## src/rtl/mm_refill_ctrl_pkg.sv

```systemverilog
// Shared constants and state encoding for the instruction-cache miss-refill controller.
package mm_refill_ctrl_pkg;

  localparam int WORD_W            = 32;
  localparam int LINE_W            = 64;
  localparam int BLOCK_OFFSET_BITS = 3;

  localparam logic [WORD_W-1:0] BLOCK_MASK =
    ~((WORD_W'(1) << BLOCK_OFFSET_BITS) - WORD_W'(1));
  localparam logic [WORD_W-1:0] WORD_BYTES = WORD_W'(4);

  typedef enum logic [2:0] {
    IDLE  = 3'd0,
    REQ0  = 3'd1,
    WAIT0 = 3'd2,
    REQ1  = 3'd3,
    WAIT1 = 3'd4,
    FILL  = 3'd5,
    HOLD  = 3'd6
  } state_e;

  function automatic logic [WORD_W-1:0] block_base(input logic [WORD_W-1:0] addr);
    return addr & BLOCK_MASK;
  endfunction

endpackage

```

## src/rtl/mm_refill_ctrl.sv

```systemverilog
// Miss-refill controller: two 32-bit reads from main memory assembled into one 64-bit line.
// Optional re-issue on memory silence is enabled by defining MM_TIMEOUT_EN.
//
// state | meaning
// IDLE  | waiting for a miss (HitWrite low), PC sampled here only
// REQ0  | read strobe for the word at offset 0
// WAIT0 | waiting for the first beat
// REQ1  | read strobe for the word at offset 4
// WAIT1 | waiting for the second beat
// FILL  | Access_MM pulse, line handed to the cache
// HOLD  | one cycle that ignores a stale HitWrite from the cache
module mm_refill_ctrl
  import mm_refill_ctrl_pkg::*;
#(
  parameter int CNT_W = 20
`ifdef MM_TIMEOUT_EN
  , parameter int TIMEOUT_CYC = 16
`endif
) (
  input  logic                CLK,
  input  logic                RESET_N,
  input  logic                HitWrite,
  input  logic [WORD_W-1:0]   PC,
  output logic                MM_REQ,
  output logic [WORD_W-1:0]   MM_ADDR,
  input  logic [WORD_W-1:0]   MM_RDATA,
  input  logic                MM_RVALID,
  output logic                Access_MM,
  output logic [LINE_W-1:0]   Data_MM,
  output logic                BUSY,
  output logic [CNT_W-1:0]    CNT_REFILL
`ifdef MM_TIMEOUT_EN
  , output logic [CNT_W-1:0]  CNT_TIMEOUT
`endif
);

  state_e             r_state;
  state_e             w_state_nxt;
  logic [WORD_W-1:0]  r_base;
  logic [WORD_W-1:0]  w_line_base;
  logic               r_mm_req;
  logic [WORD_W-1:0]  r_mm_addr;
  logic               r_access;
  logic [LINE_W-1:0]  r_data;
  logic               r_busy;
  logic [CNT_W-1:0]   r_cnt_refill;

`ifdef MM_TIMEOUT_EN
  localparam int TO_W = $clog2(TIMEOUT_CYC) + 1;
  logic [TO_W-1:0]    r_wait_cnt;
  logic [CNT_W-1:0]   r_cnt_timeout;
  logic               w_in_wait;
  logic               w_timeout;

  assign w_in_wait = (r_state == WAIT0) || (r_state == WAIT1);
  assign w_timeout = w_in_wait && !MM_RVALID && (r_wait_cnt == TO_W'(TIMEOUT_CYC - 1));

  // Counter is zero whenever the FSM is outside a wait state, so entry starts from zero.
  always_ff @(posedge CLK or negedge RESET_N) begin
    if (!RESET_N) begin
      r_wait_cnt    <= '0;
      r_cnt_timeout <= '0;
    end else begin
      if (w_in_wait && !MM_RVALID && !w_timeout)
        r_wait_cnt <= r_wait_cnt + TO_W'(1);
      else
        r_wait_cnt <= '0;
      if (w_timeout)
        r_cnt_timeout <= r_cnt_timeout + CNT_W'(1);
    end
  end

  assign CNT_TIMEOUT = r_cnt_timeout;
`endif

  always_ff @(posedge CLK or negedge RESET_N) begin
    if (!RESET_N) begin
      r_state <= IDLE;
      r_base  <= '0;
    end else begin
      r_state <= w_state_nxt;
      if (r_state == IDLE && !HitWrite)
        r_base <= block_base(PC);
    end
  end

  always_comb begin
    w_state_nxt = r_state;
    case (r_state)
      IDLE:  if (!HitWrite) w_state_nxt = REQ0;
      REQ0:  w_state_nxt = WAIT0;
      WAIT0: begin
        if (MM_RVALID) w_state_nxt = REQ1;
`ifdef MM_TIMEOUT_EN
        else if (w_timeout) w_state_nxt = REQ0;
`endif
      end
      REQ1:  w_state_nxt = WAIT1;
      WAIT1: begin
        if (MM_RVALID) w_state_nxt = FILL;
`ifdef MM_TIMEOUT_EN
        else if (w_timeout) w_state_nxt = REQ1;
`endif
      end
      FILL:    w_state_nxt = HOLD;
      HOLD:    w_state_nxt = IDLE;
      default: w_state_nxt = IDLE;
    endcase
  end

  // Base comes straight from PC on the IDLE->REQ0 edge, before r_base has captured it.
  assign w_line_base = (r_state == IDLE) ? block_base(PC) : r_base;

  always_ff @(posedge CLK or negedge RESET_N) begin
    if (!RESET_N) begin
      r_mm_req     <= 1'b0;
      r_mm_addr    <= '0;
      r_access     <= 1'b0;
      r_data       <= '0;
      r_busy       <= 1'b0;
      r_cnt_refill <= '0;
    end else begin
      r_mm_req <= (w_state_nxt == REQ0) || (w_state_nxt == REQ1);
      if (w_state_nxt == REQ0)
        r_mm_addr <= w_line_base;
      else if (w_state_nxt == REQ1)
        r_mm_addr <= w_line_base + WORD_BYTES;
      r_access <= (w_state_nxt == FILL);
      if (w_state_nxt == FILL)
        r_cnt_refill <= r_cnt_refill + CNT_W'(1);
      if (r_state == WAIT0 && MM_RVALID)
        r_data[LINE_W-1:WORD_W] <= MM_RDATA;
      if (r_state == WAIT1 && MM_RVALID)
        r_data[WORD_W-1:0] <= MM_RDATA;
      r_busy <= (w_state_nxt != IDLE);
    end
  end

  assign MM_REQ     = r_mm_req;
  assign MM_ADDR    = r_mm_addr;
  assign Access_MM  = r_access;
  assign Data_MM    = r_data;
  assign BUSY       = r_busy;
  assign CNT_REFILL = r_cnt_refill;

endmodule

```

## config.mk

```make
export PLATFORM = ihp-sg13g2
export DESIGN_NAME = mm_refill_ctrl
export DESIGN_NICKNAME = d
export VERILOG_FILES = /design/src/rtl/mm_refill_ctrl_pkg.sv /design/src/rtl/mm_refill_ctrl.sv
export SDC_FILE = /design/constraint.sdc
export NUM_CORES = 1
export LEC_CHECK = 0
export BUFFER_PORTS_ARGS = -buffer_cell sg13g2_buf_2
export CORE_MARGIN = 22
export CORE_UTILIZATION = 40
export CTS_CLUSTER_DIAMETER = 120
export DETAILED_ROUTE_END_ITERATION = 8
export RECOVER_POWER = 25
export SETUP_SLACK_MARGIN = 0.5
export SLEW_MARGIN = 20
export SYNTH_ARGS = -nofsm -noshare
export SYNTH_HDL_FRONTEND = slang
export SYNTH_SLANG_ARGS = --single-unit
```

## constraint.sdc

```tcl
create_clock -name CLK -period 2.58 [get_ports CLK]
set_clock_uncertainty 0.2 [all_clocks]
set_input_delay 0.129 -clock CLK [delete_from_list [all_inputs] [get_ports CLK]]
set_output_delay 0.129 -clock CLK [all_outputs]
set_load 0.1 [all_outputs]
```

## Word level (Yosys, flattened, before mapping)

Index checks and enable logic that the tools add are counted.

- Register bits after elaboration: 151
- Bits in latches: 0
- RAM bits: 0
- Memory bits (read-only): 0
- Input port bits: 68
- Output and inout bits: 119
- Word-level logic and storage cells: 34
- Memories kept: 0

- $add $sub $neg: 2
- Multipliers: 0
- Divide/modulo/power cells: 0
- Magnitude comparators: 0
- Eq/ne operators: 8
- Shift-type cells: 0
- Multiplexer cells: 7
- Bitwise operators: 0
- Reductions and logical operators: 8

Operator list:

| cell | count |
|---|---|
| two-way mux 32 bit | 3 |
| adder 32 x 3 -> 32 bit (second input constant) | 1 |
| adder 20 x 1 -> 20 bit (second input constant) | 1 |
| one-hot mux 3 bit (6 select lines) | 1 |
| == test 3 x 2 -> 1 bit (second input constant) | 3 |
| == test 3 bit (second input constant) | 3 |
| two-way mux 3 bit | 3 |
| == test 3 x 1 -> 1 bit (second input constant) | 2 |
| logical AND 1 bit | 3 |
| zero test 3 bit | 1 |
| nonzero test 3 bit | 1 |
| nonzero test 2 bit | 1 |
| zero test 1 bit | 1 |
| logical OR 1 bit | 1 |

## Longest topological paths before layout

Gate-level depths: netlist of the first run.

- Depth in word-level cells: 5
- Depth in mapped cells: 8
- Gate-level depth less buffers: 4

## Least setup slack after synthesis of the first run

No wires, ideal clock.

- Path kind: register to register
- Start: reg r_cnt_refill[3] (netlist: CNT_REFILL[3])
- End: reg r_cnt_refill[16] (netlist: CNT_REFILL[16])
- Library setup time: 0.138 ns
- Data arrival time: 1.259 ns
- Required time: 2.242 ns
- Slack: 0.984 ns
- Cell stages (with the launch flop): 7
- Path buffers: 2
- Clock period less this slack: 1.596 ns
- Path through: dfrbpq_1 and3_1 buf_1 and3_1 buf_2 nand4_1 xnor2_1

- Cells in the longest elaborated chain, start to end: 1

RTL lines:

| element | line | source |
|---|---|---|
| start, declared | mm_refill_ctrl.sv:46 | `logic [CNT_W-1:0] r_cnt_refill;` |
| start signal, assigned | mm_refill_ctrl.sv:130 | `r_cnt_refill <= r_cnt_refill + CNT_W'(1);` |
| adder 20 x 1 -> 20 bit | mm_refill_ctrl.sv:130 |  |

Every way passes these cells.
A chain may end at the register's enable or synchronous reset.

## Final worst setup path of the first run

- Start: reg r_state[1]
- End: reg r_mm_addr[27] (netlist: MM_ADDR[27])

- Cells in the longest elaborated chain, start to end: 5
- Elaborated cells on any way between the ends: 17
- Those cells by class: 1 x add/sub; 7 x eq/ne; 7 x mux; 2 x reduce/logical

RTL lines:

| element | line | source |
|---|---|---|
| start, declared | mm_refill_ctrl.sv:37 | `state_e r_state;` |
| start signal, assigned | mm_refill_ctrl.sv:81 | `r_state <= w_state_nxt;` |
| zero test 3 bit | mm_refill_ctrl.sv:89, mm_refill_ctrl.sv:112 |  |
| two-way mux 32 bit | mm_refill_ctrl.sv:112 | `assign w_line_base = (r_state == IDLE) ? block_base(PC) : r_base;` |
| adder 32 x 3 -> 32 bit | mm_refill_ctrl.sv:127 | `r_mm_addr <= w_line_base + WORD_BYTES;` |
| two-way mux 32 bit | mm_refill_ctrl.sv:126 | `else if (w_state_nxt == REQ1)` |
| two-way mux 32 bit | mm_refill_ctrl.sv:124 | `if (w_state_nxt == REQ0)` |
| end signal, assigned | mm_refill_ctrl.sv:125 | `r_mm_addr <= w_line_base;` |
| end signal, assigned | mm_refill_ctrl.sv:127 |  |
| end, declared | mm_refill_ctrl.sv:42 | `logic [WORD_W-1:0] r_mm_addr;` |

Parallel ways exist; a longest one is shown, timed or not. The select of a mux whose other input is x is not followed.

==> results.ini, run 1 <==
[yosys]
ys_seq_elements=149
syn_area_um2=11200
ys_warn_count=1
synth-xor-area-share=0.0260
synth_top_area_share=0.653
synth_cell_types=24
synthSimpleGateAreaFrac=0.0385
synth_compound_area_frac=0.00292
synth_area_per_cell_um2=28.2
synth_area_leaders=dfrbpq_1 65%, mux2_1 25%, xnor2_1 2.2%
yosys.area.top_type=dfrbpq_1
yosysSeqAreaShare=0.653
synth_comb_area_leader=multiplexers
synth_mux_area_frac=0.245
postSynthCellCount=396

[place]
placed_area_um2=12800
dpl.cell_count=603
portBuffers=181
dp_slack_ns=0.894
hpwl_mm=17.1
place_congestion=0.576

[die]
coreArea_um2=27800
die_x_um=211
io-pin-count=187
dieArea_um2=44600
nWellTaps=0
rows=44
start_util=0.402
die_h_um=211

[drt]
wirelength_mm=23.2
ant_nets=0
drc_errors=0
dr.pass1.iters=4
vias=4102
vias_per_cell=5.63
dr.first_iter.drc_count=196
drt-wirelength-per-cell_um=31.9

[cts]
cts.htree.levels=5
cts_tree=done
clk_pin_slew_worst_paths_ns=0.02
clock_path_buffers=3
cts.sink_count=149
clockRootBuffer=buf_8
insertion_delay_ns=0.37
cts_setup_buffers=0
cts_buffers=49

[setup_path]
cp_max_fo=7
crit_required_ns=2.63
worstSetupPathType=register to register
endpoint_kind=register
crit_path_start_kind=register
arrival_ns=1.73

[timing]
hold_viol=0
maxSlewHeadroom=0.823
setup_tns_ns=0
fmax_ghz=0.595
drv_fanout=1
period_share=0.652
final.setup.worst_slack_ns=0.899
setup-violations-final=0
tightest_slew_ns=0.445
holdWs_ns=0.0763
min_period_ns=1.68
rsz0062_at_grt=false
slew_violations=0

[cells_and_area]
seq_area_um2=7300
stdcell_count=728
layout-drive-gt1-share=0.301
fin_area_um2=15400
fin_nets=787
syn_to_final_growth_pct=38.1
n_antenna_cell=0
multiInputGateArea_um2=3490
final.fill_count=1354

[global_route]
grt_pass1_wl_mm=35.7
antenna_found_initial=0
grtUsageTotal=0.0721
grt_max_degree=17
grt_pass1_vias=4730
overflow=0

[hold_path]
hp-class=register to register

[run_status]
violations=max-fanout violations
status=finished with violations

[power_and_ir_drop]
power.density_nw_per_um2=801
p_leak_nw=926
ir_drop_v=0.00738

[job]
drv_cap=0

## per-stage QoR
step | power (mW) | utilization
final | 12.4 | 0.556
after global routing | 12.8 | 0.556
after CTS | 12.5 | 0.557
after detailed placement | 9.73 | 0.463
after global placement | 9.66 | 0.463
after floorplan | 8.79 | -
## cell type report
cell class | instances | area share
Tie cell | 2 | 0.000940
Clock buffer | 49 | 0.0974
Inverter | 2 | 0.000705
Multi-Input combinational cell | 216 | 0.226
Sequential cell | 149 | 0.473
Timing Repair Buffer | 299 | 0.199
Clock inverter | 11 | 0.00388
## report_power, final
group / internal, mW / total (mW) / switching, mW
clock network: 1.85 / 2.65 / 0.795
registers: 4.55 / 4.90 / 0.356
logic: 1.43 / 4.82 / 3.39
total: 7.83 / 12.4 / 4.54
## registers in the layout, summed over array words and instances, names as in the netlist
register and count:
r_base 29, MM_ADDR 30, BUSY 1, Access_MM 1, Data_MM 64, MM_REQ 1
CNT_REFILL 20, r_state 3
## critical path, stage by stage, from the launching register on
cell and delay (ns):
dfrbpq_1 0.23, nor2b_1 0.17, nand3_1 0.17, and2_1 0.20, buf_1 0.21, buf_1 0.21
mux2_1 0.18
## cell families after synthesis
group,count (synthesis)
compound gates,3
xor+xnor,20
buf+inv,30
flops,149
mux,151
other cells,1
simple gates,42
## synth_stat cells
library cell	instances
mux2_1	151
dfrbpq_1	149
xnor2_1	17
buf_2	13
buf_8	8
and3_1	7
nand3_1	7
nand4_1	7
and2_1	6
buf_1	5
nand2_1	5
nand2b_1	3
xor2_1	3
and4_1	2
buf_4	2
inv_1	2
nor2b_1	2
a21o_1	1
a22oi_1	1
nor2_1	1
nor2b_2	1
nor3_2	1
o21ai_1	1
tielo	1
## metal layers
layer | vias to the layer above | wire, um | track usage
Metal5 | - | 0 | 0
Metal4 | 0 | 203 | 0
Metal2 | 1908 | 12800 | 0.183
Metal3 | 21 | 10300 | 0.113
Metal1 | 2173 | - | -
## layout by cell type, fill, tap and decap left out, drive strengths merged, types with 5 or more instances in the layout
cell type / instances
and3: 7
inv: 13
nand4: 7
buf: 283
dlygate4sd3: 65
dfrbpq: 149
xnor2: 17
nand3: 7
nand2: 5
and2: 6
mux2: 151
## final timing paths
path / startpoint / endpoint / slack [ns] / depth (start not counted)
hold / removal: CNT_REFILL[19] / CNT_REFILL[19] / 0.08 / 1
setup / recovery: r_state[1] / MM_ADDR[27] / 0.90 / 6
max in group asynchronous: RESET_N / Data_MM[44] / 0.97 / 6
hold reg to reg: CNT_REFILL[19] / CNT_REFILL[19] / 0.08 / 1
setup reg to reg: r_state[1] / MM_ADDR[27] / 0.90 / 6
min in group asynchronous: RESET_N / CNT_REFILL[15] / 0.39 / 3
## what timing repair did
item | 4_1_cts | 5_1_grt
endpoints found under the setup margin | 0 | 0
hold buffers | 65 | 0
endpoints found under the hold margin | 151 | 0
resized for setup | 0 | 0
No activity file was read; power rests on OpenSTA's default activity.
==> inputs of run 2 (changes only) <==
ABC_AREA = 1   (was default)
PLACE_DENSITY = 0.67   (was default)
clock period = 1.5 ns   (was 2.58 ns; I/O delays follow)
==> run 2 against run 1 <==
  * The flow finishes with violations (negative hold slack, max-fanout violations, negative setup slack)
  * Global-route usage grew 2.1 points
  * Largest cell class is now non-clock buffers
  * First-iteration DRC count rose by 130%
  * Maximum frequency is 6.2% lower
  * Highest routed layer is now Metal5
  * Sequential share of layout area fell by 15 points
  * Hold slack got worse by 0.21 ns
  * Sequential cell count unchanged
  * Combinational power grew to 3.0 times the previous value
==> results.ini, run 2 <==
[cells_and_area]
stdcell_count=1153
n_antenna_cell=0
layout-drive-gt1-share=0.539
fin_area_um2=23600
mostFrequentLayoutCells=131 x buf_16, 131 x buf_1, 129 x buf_8, 116 x dfrbpq_2, 91 x o21ai_1
finish.utilization=0.848
fin_nets=1211
syn_to_final_growth_pct=110
largest_reg_flops=64

[setup_path]
cp_max_fo=3
r2r_slack_ns=-0.29
worstSetupStartpoint=CNT_REFILL[0]
arrival_ns=1.84
crit_required_ns=1.54
worstSetupPathType=register to register
crit_path_start_kind=register
endpoint_kind=register
r2r_start=CNT_REFILL[0]

[global_route]
antenna_found_initial=0
grtUsageTotal=0.0927
grt_pass1_vias=6365
overflow=0
grt_max_degree=17
grt_pass1_wl_mm=46.7

[yosys]
synthFlopType=dfrbpq_1
syn_area_um2=11200
synth_area_leaders=dfrbpq_1 65%, o21ai_1 7.3%, nand2_1 6.5%
postSynthCellCount=643
ys_seq_elements=149
ys_warn_count=1
yosys.area.top_type=dfrbpq_1
yosysSeqAreaShare=0.649
synth_cell_types=21
post-synth-top-count-cell=dfrbpq_1
synth_common_cells=149 x dfrbpq_1, 101 x nand2_1, 91 x o21ai_1, 82 x inv_1, 72 x nor2_1
synth_top_area_share=0.649
synth_area_per_cell_um2=17.5

[timing]
maxSlewHeadroom=0.906
holdWs_ns=-0.130
setup-violations-final=12
drv_fanout=1
rsz0062_at_grt=true
fmax_ghz=0.558
tightest_slew_ns=0.237
slew_violations=0
period_share=1.20
min_period_ns=1.79
setup_tns_ns=-2.25
final.setup.worst_slack_ns=-0.293
hold_viol=1

[die]
dieArea_um2=44800
rows=44
nWellTaps=0
start_util=0.404
die_h_um=212
io-pin-count=187
die_x_um=212
coreArea_um2=27900

[cts]
insertion_delay_ns=0.37
clk_pin_slew_worst_paths_ns=0.03
cts.sink_count=149
cts_buffers=49
cts.htree.levels=5
clockRootBuffer=buf_8
cts_hold_buf=63
cts_tree=done
clock_path_buffers=3

[place]
placed_area_um2=13700
place_congestion=0.609
dpl.cell_count=898
hpwl_mm=18.6
portBuffers=181

[drt]
drc_errors=0
vias=6699
wl_metal4_mm=1.80
drt-wirelength-per-cell_um=33.2
wirelength_mm=38.2
wl_metal2_mm=22.2
dr.first_iter.drc_count=455
ant_nets=0
dr.pass1.iters=5
vias_per_cell=5.81
wl_metal3_mm=14.2

[hold_path]
worstHoldStart=MM_RVALID
hp-class=input pin to register

[run_status]
status=finished with violations
violations=negative hold slack, max-fanout violations, negative setup slack

[power_and_ir_drop]
ir_drop_v=0.0236
power.density_nw_per_um2=1200
p_leak_nw=663

[job]
drv_cap=0

## run 2: cell count changes in the layout (fill, tap and decap cells not counted), sizes merged, moves of 3 or more
cell         change
and2             -6
mux2           -151
nand2           +97
a21oi           +68
nand2b           -3
xnor2            -9
nor3            +11
o21ai           +90
dlygate4sd3      -3
buf            +188
and3             -7
nor2            +72
inv             +81
## run 2: routing by layer
metal / share of wire / GRT usage
Metal4: 0.047 / 0.00697
Metal2: 0.58 / 0.236
Metal3: 0.37 / 0.140
Metal5: 0.00024 / 0
## run 2: timing repair
action,4_1_cts,5_1_grt
pin swaps,55,45
hold endpoints to repair,170,2
gates resized for setup,473,285
setup endpoints to repair,263,343
setup buffers,79,52
## run 2: area by class of cell
cell class | instances | area [um2]
timing repair buffer | 484 | 10200
sequential | 149 | 7510
fill | 702 | 4240
multi-input combinational | 374 | 3850
clock buffer | 50 | 1510
inverter | 83 | 497
clock inverter | 11 | 59.9
tie | 2 | 14.5
## run 2: cells by family after synthesis
group	share of synthesized area
simple gates	0.140
compound gates	0.130
flops	0.649
buf+inv	0.0653
xor+xnor	0.0142
other cells	0.000645
## run 2: worst paths after layout
kind / cells after the start / end
max: 9 / CNT_REFILL[17]
min: 5 / Access_MM
max reg2reg: 9 / CNT_REFILL[17]
min reg2reg: 2 / r_base[18]
max in group asynchronous: 5 / CNT_REFILL[9]
min in group asynchronous: 3 / r_base[20]
## run 2: report_power, final
group | total [mW] | internal (mW) | switching [mW]
Sequential | 9.07 | 7.94 | 1.12
Clock | 4.71 | 3.19 | 1.52
Combinational | 14.5 | 7.00 | 7.52
## run 2: through the flow
step / power, mW / setup slack (ns)
finish: 28.3 / -0.293
global route: 29.1 / -0.400
CTS: 25.0 / -0.115
detailed placement: 16.3 / -0.155
global placement: 16.2 / -0.115
floorplan: 14.7 / -0.414
## run 2: worst max-delay path, stage by stage, from the launching register on
cell      delay (ns)
dfrbpq_2        0.20
nand3_1         0.12
nor3_2          0.12
nand4_1         0.20
nor3_2          0.12
nand4_1         0.16
nor3_2          0.12
nand4_1         0.21
buf_1           0.12
xnor2_1         0.10
==> inputs of run 3 (changes only) <==
SETUP_SLACK_MARGIN = 0.1   (was 0.5)
clock period = 1.6 ns   (was 1.5 ns; I/O delays follow)
==> run 3 against run 2 <==
  * The run ends with max-fanout violations, negative setup slack unresolved
  * Clock power fell by 9.6%
  * Combinational power fell by 49%
  * Sequential cell count did not move
  * Count of clock-buffer cells in the layout fell by 1
  * Sequential share of layout area rose by 13 points
  * Largest cell class is now flip-flops and latches
  * Largest power group is now registers
==> results.ini, run 3 (synthesized netlist as in run 2, its figures left out) <==
[drt]
dr.pass1.iters=4
drc_errors=0
drt-wirelength-per-cell_um=24.3
wirelength_mm=25.1
vias=5401
ant_nets=0
dr.first_iter.drc_count=212
vias_per_cell=5.22

[power_and_ir_drop]
p_leak_nw=864
power.density_nw_per_um2=1200
p_switching_mw=7.59
ir_drop_v=0.0173
clockPowerShare=0.219
switching_share=0.390
power.share.sequential=0.399
combPwrFrac=0.382
intPower_mw=11.9

[die]
die_h_um=212
nWellTaps=0
io-pin-count=187
rows=44
die_x_um=212
coreArea_um2=27900
dieArea_um2=44800
start_util=0.404

[global_route]
grt_max_degree=17
grtUsageTotal=0.0764
grt_use_metal2=0.184
grt_pass1_vias=5745
busiest_layer=Metal2
use_metal4=0.000897
grt_pass1_wl_mm=39.1
antenna_found_initial=0
overflow=0
gr-usage-metal3=0.127

[run_status]
violations=max-fanout violations, negative setup slack
status=finished with violations

[place]
portBuffers=181
hpwl_mm=18.4
dpl.cell_count=886
place_congestion=0.594
placed_area_um2=13400

[cts]
insertion_delay_ns=0.37
cts_tree=done
cts.htree.levels=5
clockRootBuffer=buf_8
cts_buffers=49
cts.sink_count=149
clk_pin_slew_worst_paths_ns=0.02
clock_path_buffers=3

[setup_path]
reg2reg_to=CNT_REFILL[6]
crit_path_start_kind=register
endpoint_kind=register
cp_max_fo=3
r2r_slack_ns=-0.09
arrival_ns=1.73
crit_required_ns=1.65
r2r_start=r_state[0]
worstSetupPathType=register to register
reg2reg_depth=15

[timing]
tightest_slew_ns=0.244
drv_fanout=1
setup-violations-final=6
fmax_ghz=0.593
final.setup.worst_slack_ns=-0.0856
hold_viol=0
rsz0062_at_grt=true
min_period_ns=1.69
slew_violations=0
setup_tns_ns=-0.273
period_share=1.05
maxSlewHeadroom=0.903

[cells_and_area]
stdcell_count=1034
layout-drive-gt1-share=0.272
syn_to_final_growth_pct=44.6
n_antenna_cell=0
final_common_cell=buf_2
fin_area_um2=16300
largest_reg_flops=64
mostFrequentLayoutCells=199 x buf_2, 141 x dfrbpq_1, 100 x nand2_1, 98 x buf_1, 91 x o21ai_1
fin_nets=1093

[job]
drv_cap=0

[hold_path]
min_to=Data_MM[12]
worstHoldStart=MM_RDATA[12]
hold_depth=4
hp-class=input pin to register

## run 3: changes by cell type in the layout (fill, tap and decap cells not counted), moves of 93 or more
cell / change
buf_2: +120
dfrbpq_2: -108
buf_16: -115
dfrbpq_1: +108
buf_8: -93
## run 3: metal layers
layer   wire length (um)  up-vias  share of wire
Metal5                13        -        0.00052
Metal4               382        2          0.015
Metal3             11500       75           0.46
Metal2             13200     2375           0.53
Metal1                 -     2949              -
## run 3: area by class of cell
| type | instances | area [um2] |
|---|---|---|
| clock buffers | 49 | 1500 |
| multi-input cells | 374 | 3250 |
| repair buffers | 366 | 3660 |
| fillers | 1425 | 11600 |
| tie cells | 2 | 14.5 |
| clock inverters | 11 | 59.9 |
| inverters | 83 | 463 |
| flip-flops and latches | 149 | 7310 |
## run 3: power groups by stage
stage,logic [mW],clock network [mW],registers [mW]
after floorplan,1.52,0,11.7
after global placement,7.17,0,7.76
after detailed placement,7.26,0,7.77
after CTS,7.41,4.32,7.76
after global routing,7.88,4.50,7.88
final,7.44,4.26,7.75
## run 3: what timing repair did
action	4_1_cts	5_1_grt
pin swaps	8	3
endpoints found under the hold margin	140	0
setup endpoints to repair	33	80
hold buffers	64	0
cloned	0	0
setup buffers	21	3
resized for setup	10	20
## run 3: metrics by stage
step	worst slack (ns)	power, mW	hold WS, ns	utilization
4_1_cts	-0.0536	19.5	0.0499	0.581
6_report	-0.0856	19.5	0.0773	0.584
3_5_place_dp	-0.0340	15.0	0.0685	0.482
2_1_floorplan	-0.315	13.2	-0.0230	-
3_3_place_gp	0.00698	14.9	0.0644	0.481
5_1_grt	-0.167	20.3	0.0653	0.584
## run 3: worst max-delay path by stage
stage / start / endpoint / slack, ns / cells after the start
detailed placement: CNT_REFILL[1] / CNT_REFILL[19] / -0.03 / 9
finish: r_state[0] / CNT_REFILL[6] / -0.09 / 15
global route: CNT_REFILL[1] / CNT_REFILL[19] / -0.17 / 9
global placement: CNT_REFILL[2] / CNT_REFILL[19] / 0.007 / 9
CTS: CNT_REFILL[2] / CNT_REFILL[19] / -0.05 / 9
floorplan: CNT_REFILL[1] / CNT_REFILL[19] / -0.31 / 9
## run 3: worst max-delay path, cell delays in order (launching register included)
cell and delay (ns):
dfrbpq_2 0.19, inv_2 0.04, nand2_2 0.07, nor2_2 0.09, nand4_1 0.17, buf_1 0.11, buf_1 0.07, buf_1 0.07
buf_1 0.06, buf_1 0.07, buf_1 0.08, buf_1 0.07, buf_1 0.06, buf_1 0.06, buf_2 0.07, xnor2_1 0.08
